**config.mk**
```make
export PLATFORM = asap7
export DESIGN_NAME = pipe_stage_reg
export DESIGN_NICKNAME = d
export VERILOG_FILES = /design/src/rtl/pipe_pkg.sv /design/src/rtl/pipe_slot.sv /design/src/rtl/pipe_stage_reg.sv
export SDC_FILE = /design/constraint.sdc
export NUM_CORES = 1
export LEC_CHECK = 0
export ABC_AREA = 1
export BUFFER_PORTS_ARGS = -buffer_cell BUFx2_ASAP7_75t_R
export CAP_MARGIN = 20
export CORE_MARGIN = 2.5
export CORE_UTILIZATION = 45
export CORNER = BC
export DETAILED_ROUTE_END_ITERATION = 6
export PLACE_DENSITY = 0.74
export SYNTH_ARGS = -nofsm -noshare
export SYNTH_HDL_FRONTEND = slang
export SYNTH_SLANG_ARGS = --single-unit
```
**constraint.sdc**
```tcl
# times in ps, capacitances in fF
create_clock -name clk -period 190 [get_ports clk]
set_input_delay 9.5 -clock clk [delete_from_list [all_inputs] [get_ports clk]]
set_output_delay 9.5 -clock clk [all_outputs]
set_load 1 [all_outputs]
```
**src/rtl/pipe_pkg.sv**
```systemverilog
// Shared constants for the pipe_stage_reg slice: state encodings and reset payload.
// Latency: n/a (package only).
// Backpressure: n/a (package only).
package pipe_pkg;

    // Stage occupancy states. SKID is only reachable when PIPE_STAGE_SKID_EN is defined.
    localparam logic [1:0] ST_EMPTY = 2'd0;
    localparam logic [1:0] ST_FULL  = 2'd1;
    localparam logic [1:0] ST_SKID  = 2'd2;

    // RISC-V canonical NOP (addi x0, x0, 0), used as the payload after reset or flush.
    localparam logic [31:0] NOP_INSTR = 32'h0000_0013;

    // A handshake fires when both sides agree on the same edge.
    function automatic logic hs_fire(input logic vld, input logic rdy);
        return vld & rdy;
    endfunction

endpackage

```
**src/rtl/pipe_slot.sv**
```systemverilog
// Storage slot: WIDTH-bit load-enabled payload register plus valid bit.
// Latency: 1 cycle from i_load to o_data/o_valid.
// Backpressure: none inside the slot; the parent decides when to load or drop.
module pipe_slot
    import pipe_pkg::*;
#(
    parameter int                 WIDTH     = 32,
    parameter logic [WIDTH-1:0]   FLUSH_VAL = WIDTH'(NOP_INSTR)
) (
    input  logic             clk,
    input  logic             i_clr_n,
    input  logic             i_load,
    input  logic             i_drop,
    input  logic [WIDTH-1:0] i_data,
    output logic [WIDTH-1:0] o_data,
    output logic             o_valid
);

    logic [WIDTH-1:0] r_data;
    logic             r_valid;

    // Clear wins over load, load wins over drop; a drop keeps the payload so the
    // output holds its last value while invalid.
    always_ff @(posedge clk) begin
        if (!i_clr_n) begin
            r_data  <= FLUSH_VAL;
            r_valid <= 1'b0;
        end else if (i_load) begin
            r_data  <= i_data;
            r_valid <= 1'b1;
        end else if (i_drop) begin
            r_valid <= 1'b0;
        end
    end

    assign o_data  = r_data;
    assign o_valid = r_valid;

endmodule

```
**src/rtl/pipe_stage_reg.sv**
```systemverilog
// Valid/ready pipeline register with flush; optional skid slot under macro PIPE_STAGE_SKID_EN.
// Latency: 1 cycle from input transfer in EMPTY to out_valid/out_data.
// Backpressure: default build in_ready = !out_valid || out_ready; skid build in_ready is registered (state != SKID).
module pipe_stage_reg
    import pipe_pkg::*;
#(
    parameter int                 WIDTH     = 32,
    parameter logic [WIDTH-1:0]   FLUSH_VAL = WIDTH'(NOP_INSTR)
) (
    input  logic             clk,
    input  logic             rst,
    input  logic             flush,
    input  logic             in_valid,
    output logic             in_ready,
    input  logic [WIDTH-1:0] in_data,
    output logic             out_valid,
    input  logic             out_ready,
    output logic [WIDTH-1:0] out_data
);

    logic [1:0]       r_state;
    logic [1:0]       w_state_nxt;
    logic             w_in_xfer;
    logic             w_out_xfer;
    logic             w_clr_n;
    logic             w_main_load;
    logic             w_main_drop;
    logic [WIDTH-1:0] w_main_din;
    logic             w_main_vld;

    // Reset and flush both wipe the slots; reset additionally holds in_ready low.
    assign w_clr_n    = rst & ~flush;
    assign w_in_xfer  = hs_fire(in_valid, in_ready);
    assign w_out_xfer = hs_fire(out_valid, out_ready);
    assign out_valid  = w_main_vld;

`ifdef PIPE_STAGE_SKID_EN
    logic             w_skid_load;
    logic             w_skid_drop;
    logic [WIDTH-1:0] w_skid_dat;
    logic             w_skid_vld;
    logic             r_in_rdy;

    // Next-state and slot control: the skid slot absorbs the beat that arrives
    // while the main slot is stalled, so in_ready can lag by one cycle.
    always_comb begin
        w_state_nxt = r_state;
        w_main_load = 1'b0;
        w_main_drop = 1'b0;
        w_main_din  = in_data;
        w_skid_load = 1'b0;
        w_skid_drop = 1'b0;
        case (r_state)
            ST_EMPTY: begin
                if (w_in_xfer) begin
                    w_main_load = 1'b1;
                    w_state_nxt = ST_FULL;
                end
            end
            ST_FULL: begin
                if (w_in_xfer && w_out_xfer) begin
                    w_main_load = 1'b1;
                end else if (w_out_xfer) begin
                    w_main_drop = 1'b1;
                    w_state_nxt = ST_EMPTY;
                end else if (w_in_xfer) begin
                    w_skid_load = 1'b1;
                    w_state_nxt = ST_SKID;
                end
            end
            ST_SKID: begin
                // in_ready is low here, so only the output side can move.
                if (w_out_xfer && w_skid_vld) begin
                    w_main_load = 1'b1;
                    w_main_din  = w_skid_dat;
                    w_skid_drop = 1'b1;
                    w_state_nxt = ST_FULL;
                end
            end
            default: begin
                w_state_nxt = ST_EMPTY;
            end
        endcase
    end

    // in_ready comes straight from a flop so it has no path from out_ready.
    always_ff @(posedge clk) begin
        if (!rst) begin
            r_in_rdy <= 1'b0;
        end else if (flush) begin
            r_in_rdy <= 1'b1;
        end else begin
            r_in_rdy <= (w_state_nxt != ST_SKID);
        end
    end

    assign in_ready = r_in_rdy;

    pipe_slot #(
        .WIDTH     (WIDTH),
        .FLUSH_VAL (FLUSH_VAL)
    ) u_skid_slot (
        .clk     (clk),
        .i_clr_n (w_clr_n),
        .i_load  (w_skid_load),
        .i_drop  (w_skid_drop),
        .i_data  (in_data),
        .o_data  (w_skid_dat),
        .o_valid (w_skid_vld)
    );
`else
    // Next-state and slot control for the single-slot stage; an input transfer
    // in FULL can only happen together with an output transfer.
    always_comb begin
        w_state_nxt = r_state;
        w_main_load = 1'b0;
        w_main_drop = 1'b0;
        w_main_din  = in_data;
        case (r_state)
            ST_EMPTY: begin
                if (w_in_xfer) begin
                    w_main_load = 1'b1;
                    w_state_nxt = ST_FULL;
                end
            end
            ST_FULL: begin
                if (w_in_xfer) begin
                    w_main_load = 1'b1;
                end else if (w_out_xfer) begin
                    w_main_drop = 1'b1;
                    w_state_nxt = ST_EMPTY;
                end
            end
            default: begin
                w_state_nxt = ST_EMPTY;
            end
        endcase
    end

    // Ready when the slot is free or being drained this cycle; never during reset.
    assign in_ready = rst & (~w_main_vld | out_ready);
`endif

    // State register: reset outranks flush, flush outranks any transfer.
    always_ff @(posedge clk) begin
        if (!rst) begin
            r_state <= ST_EMPTY;
        end else if (flush) begin
            r_state <= ST_EMPTY;
        end else begin
            r_state <= w_state_nxt;
        end
    end

    pipe_slot #(
        .WIDTH     (WIDTH),
        .FLUSH_VAL (FLUSH_VAL)
    ) u_main_slot (
        .clk     (clk),
        .i_clr_n (w_clr_n),
        .i_load  (w_main_load),
        .i_drop  (w_main_drop),
        .i_data  (w_main_din),
        .o_data  (out_data),
        .o_valid (w_main_vld)
    );

endmodule

```
## After elaboration in Yosys (flattened, before gate mapping)

Index checks and enable logic that the tools add are counted.

- Logic and storage cells: 31
- Output and inout port bits: 34
- Input port bits: 37
- Register bits: 35

- Mux-type cells: 11
- Reduce and logical (&&, ||, !) cells: 5
- Bitwise gates (word level): 8
- Equality and inequality tests: 4

Operators with widths:

| kind | count |
|---|---|
| $mux W1 | 7 |
| $mux W2 | 3 |
| $ne A2 B2 Y1 const B | 3 |
| $and A1 B1 Y1 | 4 |
| $pmux W2 S2 | 1 |
| $reduce_or A2 Y1 | 2 |
| $not A1 Y1 | 3 |
| $reduce_and A3 Y1 | 1 |
| $eq A2 B1 Y1 const B | 1 |
| $logic_not A2 Y1 | 1 |
| $reduce_bool A2 Y1 | 1 |
| $or A1 B1 Y1 | 1 |

## Logic depth before layout (Yosys ltp)

Gate-level depths: netlist (run 1).

- Depth in word-level cells: 8
- Depth in mapped cells: 5

## By module

From an unflattened synthesis (run 1), not the netlist that was laid out.

- Cell total of the unflattened synthesis: 192
- Area total of the unflattened synthesis: 28.066 sq um

Modules (own cells, without submodules):

| module | cells an instance | times used | sequential area each (sq um) | area each (sq um) |
|---|---|---|---|---|
| pipe_slot | 178 | 1 | 9.623 | 26.681 |
| pipe_stage_reg | 14 | 1 | 0.292 | 1.385 |

## Worst setup path before layout (run 1)

No wires, ideal clock.

- Kind: flip-flop to flip-flop
- From: reg u_main_slot.r_valid, in the netlist u_main_slot.o_valid
- To: reg u_main_slot.r_data[14], in the netlist u_main_slot.o_data[14]
- Required time: 178.2 ps
- Data arrival time: 122.6 ps
- Path slack: 55.7 ps
- Buffers on the path: 1
- Stages on the path, launching flop included: 6
- Cells stage by stage: DFFHQNx1 OAI21x1 NOR2x2 BUFx3 NAND2x1 AOI21x1

- Longest elaborated chain between the ends: 6

Ends and longest elaborated chain:

| item | line | RTL |
|---|---|---|
| start: declaration | pipe_slot.sv:20 | `logic r_valid;` |
| start signal: assignment | pipe_slot.sv:27 | `r_valid <= 1'b0;` |
| start signal: assignment | pipe_slot.sv:30 | `r_valid <= 1'b1;` |
| start signal: assignment | pipe_slot.sv:32 | `r_valid <= 1'b0;` |
| $not A1 Y1 | pipe_stage_reg.sv:141 | `assign in_ready = rst & (~w_main_vld \| out_ready);` |
| $or A1 B1 Y1 | pipe_stage_reg.sv:141 |  |
| $and A1 B1 Y1 | pipe_stage_reg.sv:141 |  |
| $and A1 B1 Y1 | pipe_pkg.sv:16 | `return vld & rdy;` |
| $mux W1 | pipe_stage_reg.sv:121, pipe_stage_reg.sv:127 |  |
| $mux W1 | n/a |  |
| end signal: assignment | pipe_slot.sv:29 | `r_data <= i_data;` |
| end: declaration | pipe_slot.sv:19 | `logic [WIDTH-1:0] r_data;` |

Every way passes these cells.
A chain may end at the register's enable or synchronous reset.

## Final worst setup path (run 1)

- From: reg u_main_slot.r_valid, in the netlist u_main_slot.o_valid
- To: out in_ready

- Longest elaborated chain between the ends: 3

Ends and longest elaborated chain:

| item | line | RTL |
|---|---|---|
| $not A1 Y1 | pipe_stage_reg.sv:141 |  |
| $or A1 B1 Y1 | pipe_stage_reg.sv:141 |  |
| $and A1 B1 Y1 | pipe_stage_reg.sv:141 |  |
| end: declaration | pipe_stage_reg.sv:14 | `output logic in_ready,` |

Every way passes these cells.

==> results of run 1 <==
-- stage by stage --
stage	cell area, um2	setup WS [ps]
detailed placement	29.7	41.4
finish	35.2	17.0
CTS	35.1	0.144
floorplan	23.5	55.7
global placement	29.7	43.2
global route	35.2	5.80
-- worst max-delay path by stage --
stage | startpoint | end | cells past startpoint | slack [ps]
floorplan | u_main_slot.o_valid | u_main_slot.o_data[14] | 5 | 56
global route | u_main_slot.o_valid | in_ready | 4 | 6
finish | u_main_slot.o_valid | in_ready | 4 | 17
detailed placement | u_main_slot.o_valid | u_main_slot.o_data[27] | 4 | 41
CTS | u_main_slot.o_valid | in_ready | 4 | 0.1
global placement | u_main_slot.o_valid | u_main_slot.o_data[30] | 4 | 43
-- sequential cells by signal, indices dropped and copies added (netlist names) --
| name | flops |
|---|---|
| r_state | 1 |
| u_main_slot.o_data | 32 |
| u_main_slot.o_valid | 1 |
-- cell usage after synthesis --
cell type,instances,area share (%)
AO21x1_ASAP7_75t_R,2,0.74
AOI21x1_ASAP7_75t_R,34,17
BUFx2_ASAP7_75t_R,8,2.5
BUFx3_ASAP7_75t_R,3,1.1
BUFx6f_ASAP7_75t_R,1,0.62
DFFHQNx1_ASAP7_75t_R,34,42
INVx1_ASAP7_75t_R,36,6.7
INVx2_ASAP7_75t_R,2,0.50
NAND2x1_ASAP7_75t_R,36,13
NOR2x2_ASAP7_75t_R,1,0.62
OAI21x1_ASAP7_75t_R,30,15
-- routing by layer --
metal	track usage [%]	up-vias	part of all wire, %
M6	0	0	0
M5	2.50	0	8.3
M1	-	846	-
M7	0	-	0
M3	8.87	103	43
M4	4.07	42	14
M2	8.93	966	34
-- final cells by class --
type                            count  area, um2
Fill cell                         284       15.3
Inverter                           38       1.69
Clock buffer                        8      0.714
Sequential cell                    34       9.91
Multi-Input combinational cell    103       10.9
Tap cell                           52       1.52
Timing Repair Buffer              140       10.4
-- worst max-delay path, cell delays in order, from the launching register on --
cell                  delay, ps
DFFHQNx1_ASAP7_75t_R         46
OAI21x1_ASAP7_75t_R          21
BUFx6f_ASAP7_75t_R           27
INVx1_ASAP7_75t_R             9
BUFx2_ASAP7_75t_R            15
-- where the power goes --
group	switching [mW]	internal (mW)	total (mW)
Sequential	0.00204	0.276	0.278
Combinational	0.0620	0.0547	0.117
Clock	0.0923	0.0732	0.165
-- cells by family (layout without fill, tap and decap cells) --
group	count (synthesis)	count (layout)	synth area share [%]
AND/OR/NAND/NOR	37	37	14.0
AO/OA/AOI/OAI	66	66	32.5
buffers and inverters	50	186	11.4
flip-flops	34	34	42.1
-- what timing repair did --
action                                  4_1_cts  5_1_grt
endpoints found under the setup margin        1        1
hold buffers                                 65        0
resized for setup                             1        3
gates cloned                                  0        0
endpoints found under the hold margin        34        0
pin swaps                                     0        0
==> results.txt, run 1 <==
----------------------------------------------------
[Timing]
  Final worst path period share ... a little over 90%
  Worst clock skew ... around 2.4 ps
  Slew at the pin closest to its max-slew limit ... 105 ps
  Final sum of negative setup slack ... 0 ps
  Final setup viols ... 0
  Fmax ... between 5000 and 6000 MHz
  Final slew viol count ... 0
  Final worst path period need ... 173 ps
  Headroom to the max-slew limit ... 67.1%
  RSZ-0062 raised after global routing ... no
  Hold slack final ... between 3 and 4 ps
  Number of hold violations in the final report ... 0

[Routing]
  Final routed DRC violation total ... 0
  Number of vias per cell ... about 5.2
  Number of detailed-route iterations in the first pass ... 2
  Detail Route M4 WL ... 85 um
  Vias post-DR ... just under 2000
  Total wire length after detailed routing ... between 500 and 600 um
  Post-detailed-route wirelength per cell ... roughly 1.6 um
  M2 Routed Length ... between 200 and 250 um
  Sum of M3 wire segment lengths after detailed routing ... 251 um
  Number of nets with antenna violations after detailed routing ... 0
  DRC violation total after the first TritonRoute iteration ... 68

[Die]
  Die Area ... ~150 um2
  Number of placement rows ... 26
  Effective utilization at floorplan ... 46.7%
  Number of ports placed on the die boundary ... between 70 and 80
  Die extent in x ... about 12 um
  Die outline height ... approximately 12 um
  Placeable core region ... ~50 um2

[Finish]
  Number of nets in the layout ... around 360
  Most frequent cells in the layout ... 140 x BUFx2_ASAP7_75t_R, 36 x INVx1_ASAP7_75t_R, 36 x NAND2x1_ASAP7_75t_R
  Final cell count without fillers ... ~380
  Number of antenna diodes ... 0
  Final core utilization ... 69.8%
  Most common library cell in the layout ignoring fill and taps ... BUFx2_ASAP7_75t_R
  Fraction of final layout cells with drive strength greater than 1 ... a little under half
  Growth of design area from synthesis to finish ... 49.4%

[Critical path]
  Maximum fanout encountered on the critical timing path ... 30
  Capturing point of the worst reg2reg path ... u_main_slot.o_data[29]
  Reg-to-Reg Start ... u_main_slot.o_valid
  Worst Setup End Kind ... output port
  Critical path startpoint category ... register
  Worst reg2reg setup slack ... 39 ps
  Worst setup path category ... register to output port
  Data arrival at the endpoint of the critical path ... roughly 160 ps
  Critical path data required time ... 181 ps
  Worst reg-to-reg path cell count ... 5

[Global routing]
  Remaining global-route overflow ... 0
  Pin count of the biggest net entering global routing ... 35
  Wire length of the first global-routing pass ... ~940 um
  Total global-route track usage ... 4.93%
  Via count of the first global-routing pass ... about 1900

[Logic synthesis]
  Flip-flop and latch count after synthesis ... 34
  Count of different cell masters after synthesis ... 11
  Net Count, Synth ... roughly 220
  Ys Warns ... 1
  Syn avg cell area ... roughly 0.13 um2
  Mapped Area ... between 20 and 25 um2
  Part of the Yosys area used for sequential elements ... about 42%
  Post-synthesis instance total ... between 150 and 200

[Pwr]
  Power density over cell area ... approximately 16000 mW/mm2
  Tot Pwr ... between 0.5 and 0.6 mW
  Maximum ir drop on the vdd rail ... between 3 and 4 mV
  Static leakage power ... 20.6 nW

[Clock tree]
  Clock tree from TritonCTS ... built
  Sinks on Clock Net ... 34
  Worst-case clock buffer depth ... 2
  Post CTS Setup Buffer Count ... 0
  Clock latency on the worst-skew pair ... ~38 ps
  Cell at the root of the clock tree ... BUFx2_ASAP7_75t_R
  Worst-path clk slew ... about 23 ps
  Number of H-tree levels ... 2
  Num CTS Buffers ... 5

[Min path]
  Number of instances on the worst hold path ... 5
  Start point of the worst min-delay path ... in_valid
  Class of the tightest hold or removal check ... primary input to register
  Hold Crit Endpoint ... u_main_slot.o_data[0]

[Placed design]
  Port Buf Inserts ... 70
  Detailed-placement wirelength estimate ... approximately 430 um
  Placer Congestion ... slightly above 0.5
  Placed Cells ... between 300 and 400

[Flow run]
  Number of max-cap violations ... 0

[Status]
  Result of the run ... complete, no violations

----------------------------------------------------
Note: power is estimated with default switching activity, not from simulation.
==> inputs of run 2 (changes only) <==
--- a/config.mk
+++ b/config.mk
@@ -5,14 +5,13 @@
 export SDC_FILE = /design/constraint.sdc
 export NUM_CORES = 1
 export LEC_CHECK = 0
-export ABC_AREA = 1
 export BUFFER_PORTS_ARGS = -buffer_cell BUFx2_ASAP7_75t_R
 export CAP_MARGIN = 20
 export CORE_MARGIN = 2.5
 export CORE_UTILIZATION = 45
 export CORNER = BC
 export DETAILED_ROUTE_END_ITERATION = 6
-export PLACE_DENSITY = 0.74
+export PLACE_DENSITY = 0.76
 export SYNTH_ARGS = -nofsm -noshare
 export SYNTH_HDL_FRONTEND = slang
 export SYNTH_SLANG_ARGS = --single-unit
==> results.txt, run 2 <==
----------------------------------------------------
[Logic synthesis]
  Simple-gate area share of the yosys netlist ... 17.1%
  Ys Warns ... 1
  Area share of xor/xnor cells in the synthesized design ... 0%
  Net Count, Synth ... just under 200
  Count of different cell masters after synthesis ... 13
  Area fraction in compound gates after synthesis ... a little over a fifth
  Top area cells in the synthesized netlist ... DFFHQNx1_ASAP7_75t_R 48%, OA211x2_ASAP7_75t_R 17%, OR2x2_ASAP7_75t_R 11%
  Share of synthesized flip-flops with an asynchronous set or reset ... 0%
  Mapped Area ... between 20 and 25 um2
  Cell type with the highest aggregate area in the netlist ... DFFHQNx1_ASAP7_75t_R
  Syn avg cell area ... 0.130 um2
  Flip-flop and latch count after synthesis ... 34
  Most frequently used cell type in the post-synthesis netlist ... INVx1_ASAP7_75t_R
  Part of the Yosys area used for sequential elements ... 48.4%
  Post-synthesis instance total ... approximately 160
  Post-synth top flop ... DFFHQNx1_ASAP7_75t_R
  Area share of the largest cell type after synthesis ... between 40% and 50%
  Main combinational cell family by area after synthesis ... compound AO/OA/AOI/OAI gates
  Adder and majority gate portion of the synthesized area ... 0%
  Commonest cells in the synthesized netlist ... 38 x INVx1_ASAP7_75t_R, 34 x DFFHQNx1_ASAP7_75t_R, 30 x OA211x2_ASAP7_75t_R

[Timing]
  RSZ-0062 raised after global routing ... no
  Fmax ... 6480 MHz
  Slack of the critical path ... around 36 ps
  Final slew viol count ... 0
  Final worst path period need ... around 150 ps
  Number of hold violations in the final report ... 0
  Slew at the pin closest to its max-slew limit ... approximately 67 ps
  Final setup viols ... 0
  Headroom to the max-slew limit ... 79.2%
  Final sum of negative setup slack ... 0 ps
  Final worst path period share ... ~80%
  Worst clock skew ... between 1.5 and 2 ps

[Routing]
  Post-detailed-route wirelength per cell ... 1.79 um
  DRC violation total after the first TritonRoute iteration ... 62
  M2 Routed Length ... approximately 200 um
  Final routed DRC violation total ... 0
  Sum of M3 wire segment lengths after detailed routing ... 232 um
  Number of detailed-route iterations in the first pass ... 4
  Detail Route M4 WL ... 117 um
  Number of vias per cell ... about 5.4
  Number of nets with antenna violations after detailed routing ... 0
  Total wire length after detailed routing ... 598 um
  Vias post-DR ... about 1800

[Clock tree]
  Post CTS Setup Buffer Count ... 0
  Worst-case clock buffer depth ... 2
  Clock tree from TritonCTS ... built
  Sinks on Clock Net ... 34
  Worst-path clk slew ... 25 ps
  Number of H-tree levels ... 2
  Cell at the root of the clock tree ... BUFx2_ASAP7_75t_R
  CTS-repair resized insts ... 0
  Clock latency on the worst-skew pair ... about 36 ps
  Num CTS Buffers ... 5
  CTS hold repair buffers ... 37

[Die]
  Effective utilization at floorplan ... a little under half
  Die Area ... between 100 and 150 um2
  Die outline height ... about 12 um
  Placeable core region ... 43.4 um2
  Number of ports placed on the die boundary ... just over 70
  Die extent in x ... 11.7 um
  Number of placement rows ... 24

[Finish]
  Growth of design area from synthesis to finish ... 51.9%
  Area taken by multi-input logic gates ... 7.77 um2
  Total of fill cells in the finished design ... 214
  Final cell count without fillers ... 334
  Final core utilization ... between 70 and 80%
  Number of nets in the layout ... between 300 and 400
  Most frequent cells in the layout ... 133 x BUFx2_ASAP7_75t_R, 38 x INVx1_ASAP7_75t_R, 34 x DFFHQNx1_ASAP7_75t_R
  Sequential cell area ... roughly 9.9 um2
  Max reg flops ... 32
  Most common library cell in the layout ignoring fill and taps ... BUFx2_ASAP7_75t_R
  Number of antenna diodes ... 0
  Fraction of final layout cells with drive strength greater than 1 ... slightly above 70%

[Global routing]
  Wire length of the first global-routing pass ... 848 um
  Via count of the first global-routing pass ... 1633
  Pin count of the biggest net entering global routing ... 31
  Total global-route track usage ... 4.95%
  Remaining global-route overflow ... 0

[Critical path]
  Critical path data required time ... ~230 ps
  CP Cell Sequence ... OA211x2 -> BUFx6f -> OR2x2 -> OA211x2
  Start point of the critical path ... u_main_slot.o_valid
  Critical path startpoint category ... register
  Number of cells on the critical path ... 4
  Worst setup path category ... register to register
  Capturing point of the worst reg2reg path ... u_main_slot.o_data[13]
  Critical path's top delay family ... compound AO/OA/AOI/OAI gates
  Worst Setup End Kind ... register
  Standard cell with the maximum stage delay on the critical path ... DFFHQNx1_ASAP7_75t_R
  Most prevalent standard cell on the critical path ... OA211x2_ASAP7_75t_R
  Worst reg2reg setup slack ... 36 ps
  Reg-to-Reg Start ... u_main_slot.o_valid
  Data arrival at the endpoint of the critical path ... 191 ps
  Worst reg-to-reg path cell count ... 4
  Maximum fanout encountered on the critical timing path ... 19
  Critical path's largest stage delay ... between 40 and 50 ps
  Capturing instance or port of the critical path ... u_main_slot.o_data[13]
  Worst Path Buf+Inv ... 1

[Placed design]
  Placed Cells ... 269
  Placer Congestion ... approximately 0.51
  Detailed-placement wirelength estimate ... around 400 um
  Placement Setup Slack ... ~32 ps
  Port Buf Inserts ... 70

[Min path]
  Start point of the worst min-delay path ... in_data[25]
  Class of the tightest hold or removal check ... primary input to register

[Pwr]
  Power density over cell area ... between 15000 and 20000 mW/mm2
  Static leakage power ... 20.8 nW
  Maximum ir drop on the vdd rail ... 4.74 mV

[Status]
  Result of the run ... complete, no violations

[Flow run]
  Number of max-cap violations ... 0

----------------------------------------------------
-- run 2: cell count changes after synthesis, moves of 3 or more --
cell | before | now
AOI21x1_ASAP7_75t_R | 34 | 1
NAND2x1_ASAP7_75t_R | 36 | 5
OA211x2_ASAP7_75t_R | 0 | 30
OAI21x1_ASAP7_75t_R | 30 | 0
OR2x2_ASAP7_75t_R | 0 | 26
OR2x4_ASAP7_75t_R | 0 | 6
BUFx3_ASAP7_75t_R | 3 | 0
OA21x2_ASAP7_75t_R | 0 | 3
-- run 2: how the worst min path moves through the flow --
stage / to / slack, ps / cells past startpoint
after floorplan: r_state[0] / 18 / 2
after global placement: u_main_slot.o_data[8] / 32 / 2
after detailed placement: u_main_slot.o_data[7] / 32 / 2
after CTS: u_main_slot.o_data[17] / 0.7 / 3
after global routing: u_main_slot.o_data[29] / 0.03 / 3
final: u_main_slot.o_data[25] / 3 / 3
-- run 2: cells by family (layout without fill, tap and decap cells) --
kind of cell / after synthesis / after routing
compound gates: 38 / 38
simple gates: 38 / 38
flops: 34 / 34
buf+inv: 48 / 176
-- run 2: area by class of cell --
type	count	share of cell area (%)
sequential	34	31.9
timing repair buffer	130	30.8
multi-input combinational	76	25.0
inverter	38	5.34
tap	48	4.50
clock buffer	8	2.53
-- run 2: worst min-delay path: stages --
cell and delay, ps:
BUFx2_ASAP7_75t_R 11, BUFx2_ASAP7_75t_R 12, OA211x2_ASAP7_75t_R 21
-- run 2: metal layers --
metal / part of all wire, % / up-vias / global-route usage, %
M4: 20 / 35 / 5.32
M5: 7.4 / 0 / 2.47
M6: 0 / 0 / 0
M3: 39 / 129 / 7.75
M1: - / 747 / -
M7: 0 / - / 0
M2: 34 / 876 / 9.33
-- run 2: metrics by stage --
step           hold slack (ps)  cell area (um2)  power [mW]
2_1_floorplan             17.9             20.5       0.353
3_3_place_gp              32.0             26.2       0.379
3_5_place_dp              32.1             26.2       0.379
4_1_cts                  0.675             29.7       0.566
5_1_grt                 0.0345             31.1       0.591
6_report                  2.64             31.1       0.574
-- run 2: where the power goes --
| group | total, mW | internal (mW) | switching, mW | leakage (nW) |
|---|---|---|---|---|
| combinational | 0.112 | 0.0710 | 0.0406 | 14.7 |
| clock | 0.181 | 0.0900 | 0.0905 | 0.576 |
| sequential | 0.282 | 0.279 | 0.00271 | 5.46 |
==> inputs of run 3 (changes only) <==
--- a/config.mk
+++ b/config.mk
@@ -8,7 +8,7 @@
 export BUFFER_PORTS_ARGS = -buffer_cell BUFx2_ASAP7_75t_R
 export CAP_MARGIN = 20
 export CORE_MARGIN = 2.5
-export CORE_UTILIZATION = 45
+export CORE_UTILIZATION = 43
 export CORNER = BC
 export DETAILED_ROUTE_END_ITERATION = 6
 export PLACE_DENSITY = 0.76
==> constraint.sdc (replaced) <==
# times in ps, capacitances in fF
create_clock -name clk -period 140 [get_ports clk]
set_input_delay 7 -clock clk [delete_from_list [all_inputs] [get_ports clk]]
set_output_delay 7 -clock clk [all_outputs]
set_load 1 [all_outputs]
==> results.txt, run 3 (synthesized netlist as in run 2, its figures left out) <==
----------------------------------------------------
[Finish]
  Most frequent cells in the layout ... 140 x BUFx2_ASAP7_75t_R, 38 x INVx1_ASAP7_75t_R, 34 x DFFHQNx1_ASAP7_75t_R
  Final cell count without fillers ... approximately 350
  Final core utilization ... 73.9%
  Post-Layout Inst Area ... between 30 and 40 um2
  Max reg flops ... 32
  Number of nets in the layout ... 337
  Number of antenna diodes ... 0
  Fraction of final layout cells with drive strength greater than 1 ... between 70 and 80%
  Most common library cell in the layout ignoring fill and taps ... BUFx2_ASAP7_75t_R
  Growth of design area from synthesis to finish ... 60.4%

[Clock tree]
  Num CTS Buffers ... 5
  Number of H-tree levels ... 2
  Sinks on Clock Net ... 34
  Clock tree from TritonCTS ... built
  Cell at the root of the clock tree ... BUFx2_ASAP7_75t_R
  Worst-path clk slew ... about 26 ps
  Clock latency on the worst-skew pair ... ~38 ps
  Worst-case clock buffer depth ... 2

[Timing]
  Fmax ... 7280 MHz
  Slack of the critical path ... around 2.7 ps
  Final worst path period share ... roughly 98%
  Number of hold violations in the final report ... 0
  Final sum of negative setup slack ... 0 ps
  RSZ-0062 raised after global routing ... yes
  Slew at the pin closest to its max-slew limit ... 63.8 ps
  Final slew viol count ... 0
  Final worst path period need ... ~140 ps
  Hold slack final ... 3.62 ps
  Headroom to the max-slew limit ... between 80% and 90%
  Worst clock skew ... approximately 2.7 ps
  Final setup viols ... 0

[Routing]
  Post-detailed-route wirelength per cell ... 1.75 um
  Number of detailed-route iterations in the first pass ... 2
  Number of vias per cell ... between 5 and 6
  Total wire length after detailed routing ... 611 um
  DRC violation total after the first TritonRoute iteration ... 49
  Number of nets with antenna violations after detailed routing ... 0
  Vias post-DR ... roughly 1900
  Final routed DRC violation total ... 0

[Die]
  Number of placement rows ... 24
  Effective utilization at floorplan ... 46.1%
  Die Area ... 142 um2
  Placeable core region ... between 40 and 50 um2
  Die extent in x ... around 12 um
  Number of ports placed on the die boundary ... 71
  Die outline height ... about 12 um

[Critical path]
  Worst reg-to-reg path cell count ... 5
  Worst Path Buf+Inv ... 2
  Worst setup path category ... register to register
  Critical path data required time ... 172 ps
  Start point of the critical path ... u_main_slot.o_valid
  Worst Setup End Kind ... register
  Capturing point of the worst reg2reg path ... u_main_slot.o_data[0]
  Critical path startpoint category ... register
  Number of cells on the critical path ... 5
  Data arrival at the endpoint of the critical path ... 169 ps
  CP Cell Sequence ... OA211x2 -> BUFx6f -> OR2x2 -> AO21x1 -> BUFx3
  Reg-to-Reg Start ... u_main_slot.o_valid
  Critical path's largest stage delay ... 41 ps
  Maximum fanout encountered on the critical timing path ... 14
  Critical path's top delay family ... compound AO/OA/AOI/OAI gates
  Standard cell with the maximum stage delay on the critical path ... DFFHQNx1_ASAP7_75t_R
  Worst reg2reg setup slack ... 3 ps
  Capturing instance or port of the critical path ... u_main_slot.o_data[0]

[Flow run]
  Number of max-cap violations ... 0

[Placed design]
  Placement Setup Slack ... -5.16 ps
  Detailed-placement wirelength estimate ... 426 um
  Port Buf Inserts ... 70
  Placer Congestion ... 0.509
  Placed Cells ... 272
  Cell Area, Placed ... between 20 and 30 um2

[Global routing]
  Pin count of the biggest net entering global routing ... 31
  Via count of the first global-routing pass ... roughly 1900
  Total global-route track usage ... approximately 5.3%
  Wire length of the first global-routing pass ... approximately 950 um
  Remaining global-route overflow ... 0

[Pwr]
  Tot Pwr ... around 0.89 mW
  Static leakage power ... 22.4 nW
  Power density over cell area ... about 27000 mW/mm2
  Maximum ir drop on the vdd rail ... 8.24 mV

[Min path]
  Class of the tightest hold or removal check ... primary input to register

[Status]
  Result of the run ... complete, no violations

----------------------------------------------------
run 3: cell count changes in the layout (fill, tap and decap cells not counted), sizes merged:
| cell | delta |
|---|---|
| BUF | +15 |
run 3: layout make-up:
type,count,area [um2]
multi-input combinational,76,7.77
fill,215,11.6
tap,48,1.40
sequential,34,9.91
inverter,38,1.66
timing repair buffer,145,10.9
clock buffer,8,1.15
run 3: metal layers:
metal	part of all wire [%]	track usage [%]	vias up	wire length, um
M1	-	-	777	-
M2	35	9.87	926	215
M3	42	9.93	137	256
M4	15	4.03	40	92
M5	7.5	2.32	0	46
M6	0	0	0	0
M7	0	0	-	0
run 3: repair_timing:
item	CTS	global route
hold buffers	67	0
setup buffers	2	0
endpoints found under the setup margin	2	21
pin swaps	1	11
hold endpoints to repair	33	0
gates resized for setup	0	2
run 3: tightest hold or removal path: cells and delay by family:
family	cells	cell delay (ps)
buf+inv	3	29
compound gates	1	7
simple gates	1	12
run 3: worst min-delay path by stage:
stage                           start                endpoint  slack [ps]  cells after the start
final                           flush              r_state[0]           4                      5
after global routing            flush              r_state[0]           3                      5
after CTS                       flush              r_state[0]           2                      5
after detailed placement  in_data[23]  u_main_slot.o_data[23]          30                      2
after global placement    in_data[16]  u_main_slot.o_data[16]          30                      2
after floorplan                   rst              r_state[0]          15                      2
run 3: where the power goes:
group,switching (mW),internal [mW],total (mW)
registers,0.00361,0.379,0.383
clock network,0.132,0.208,0.340
logic,0.0578,0.106,0.164
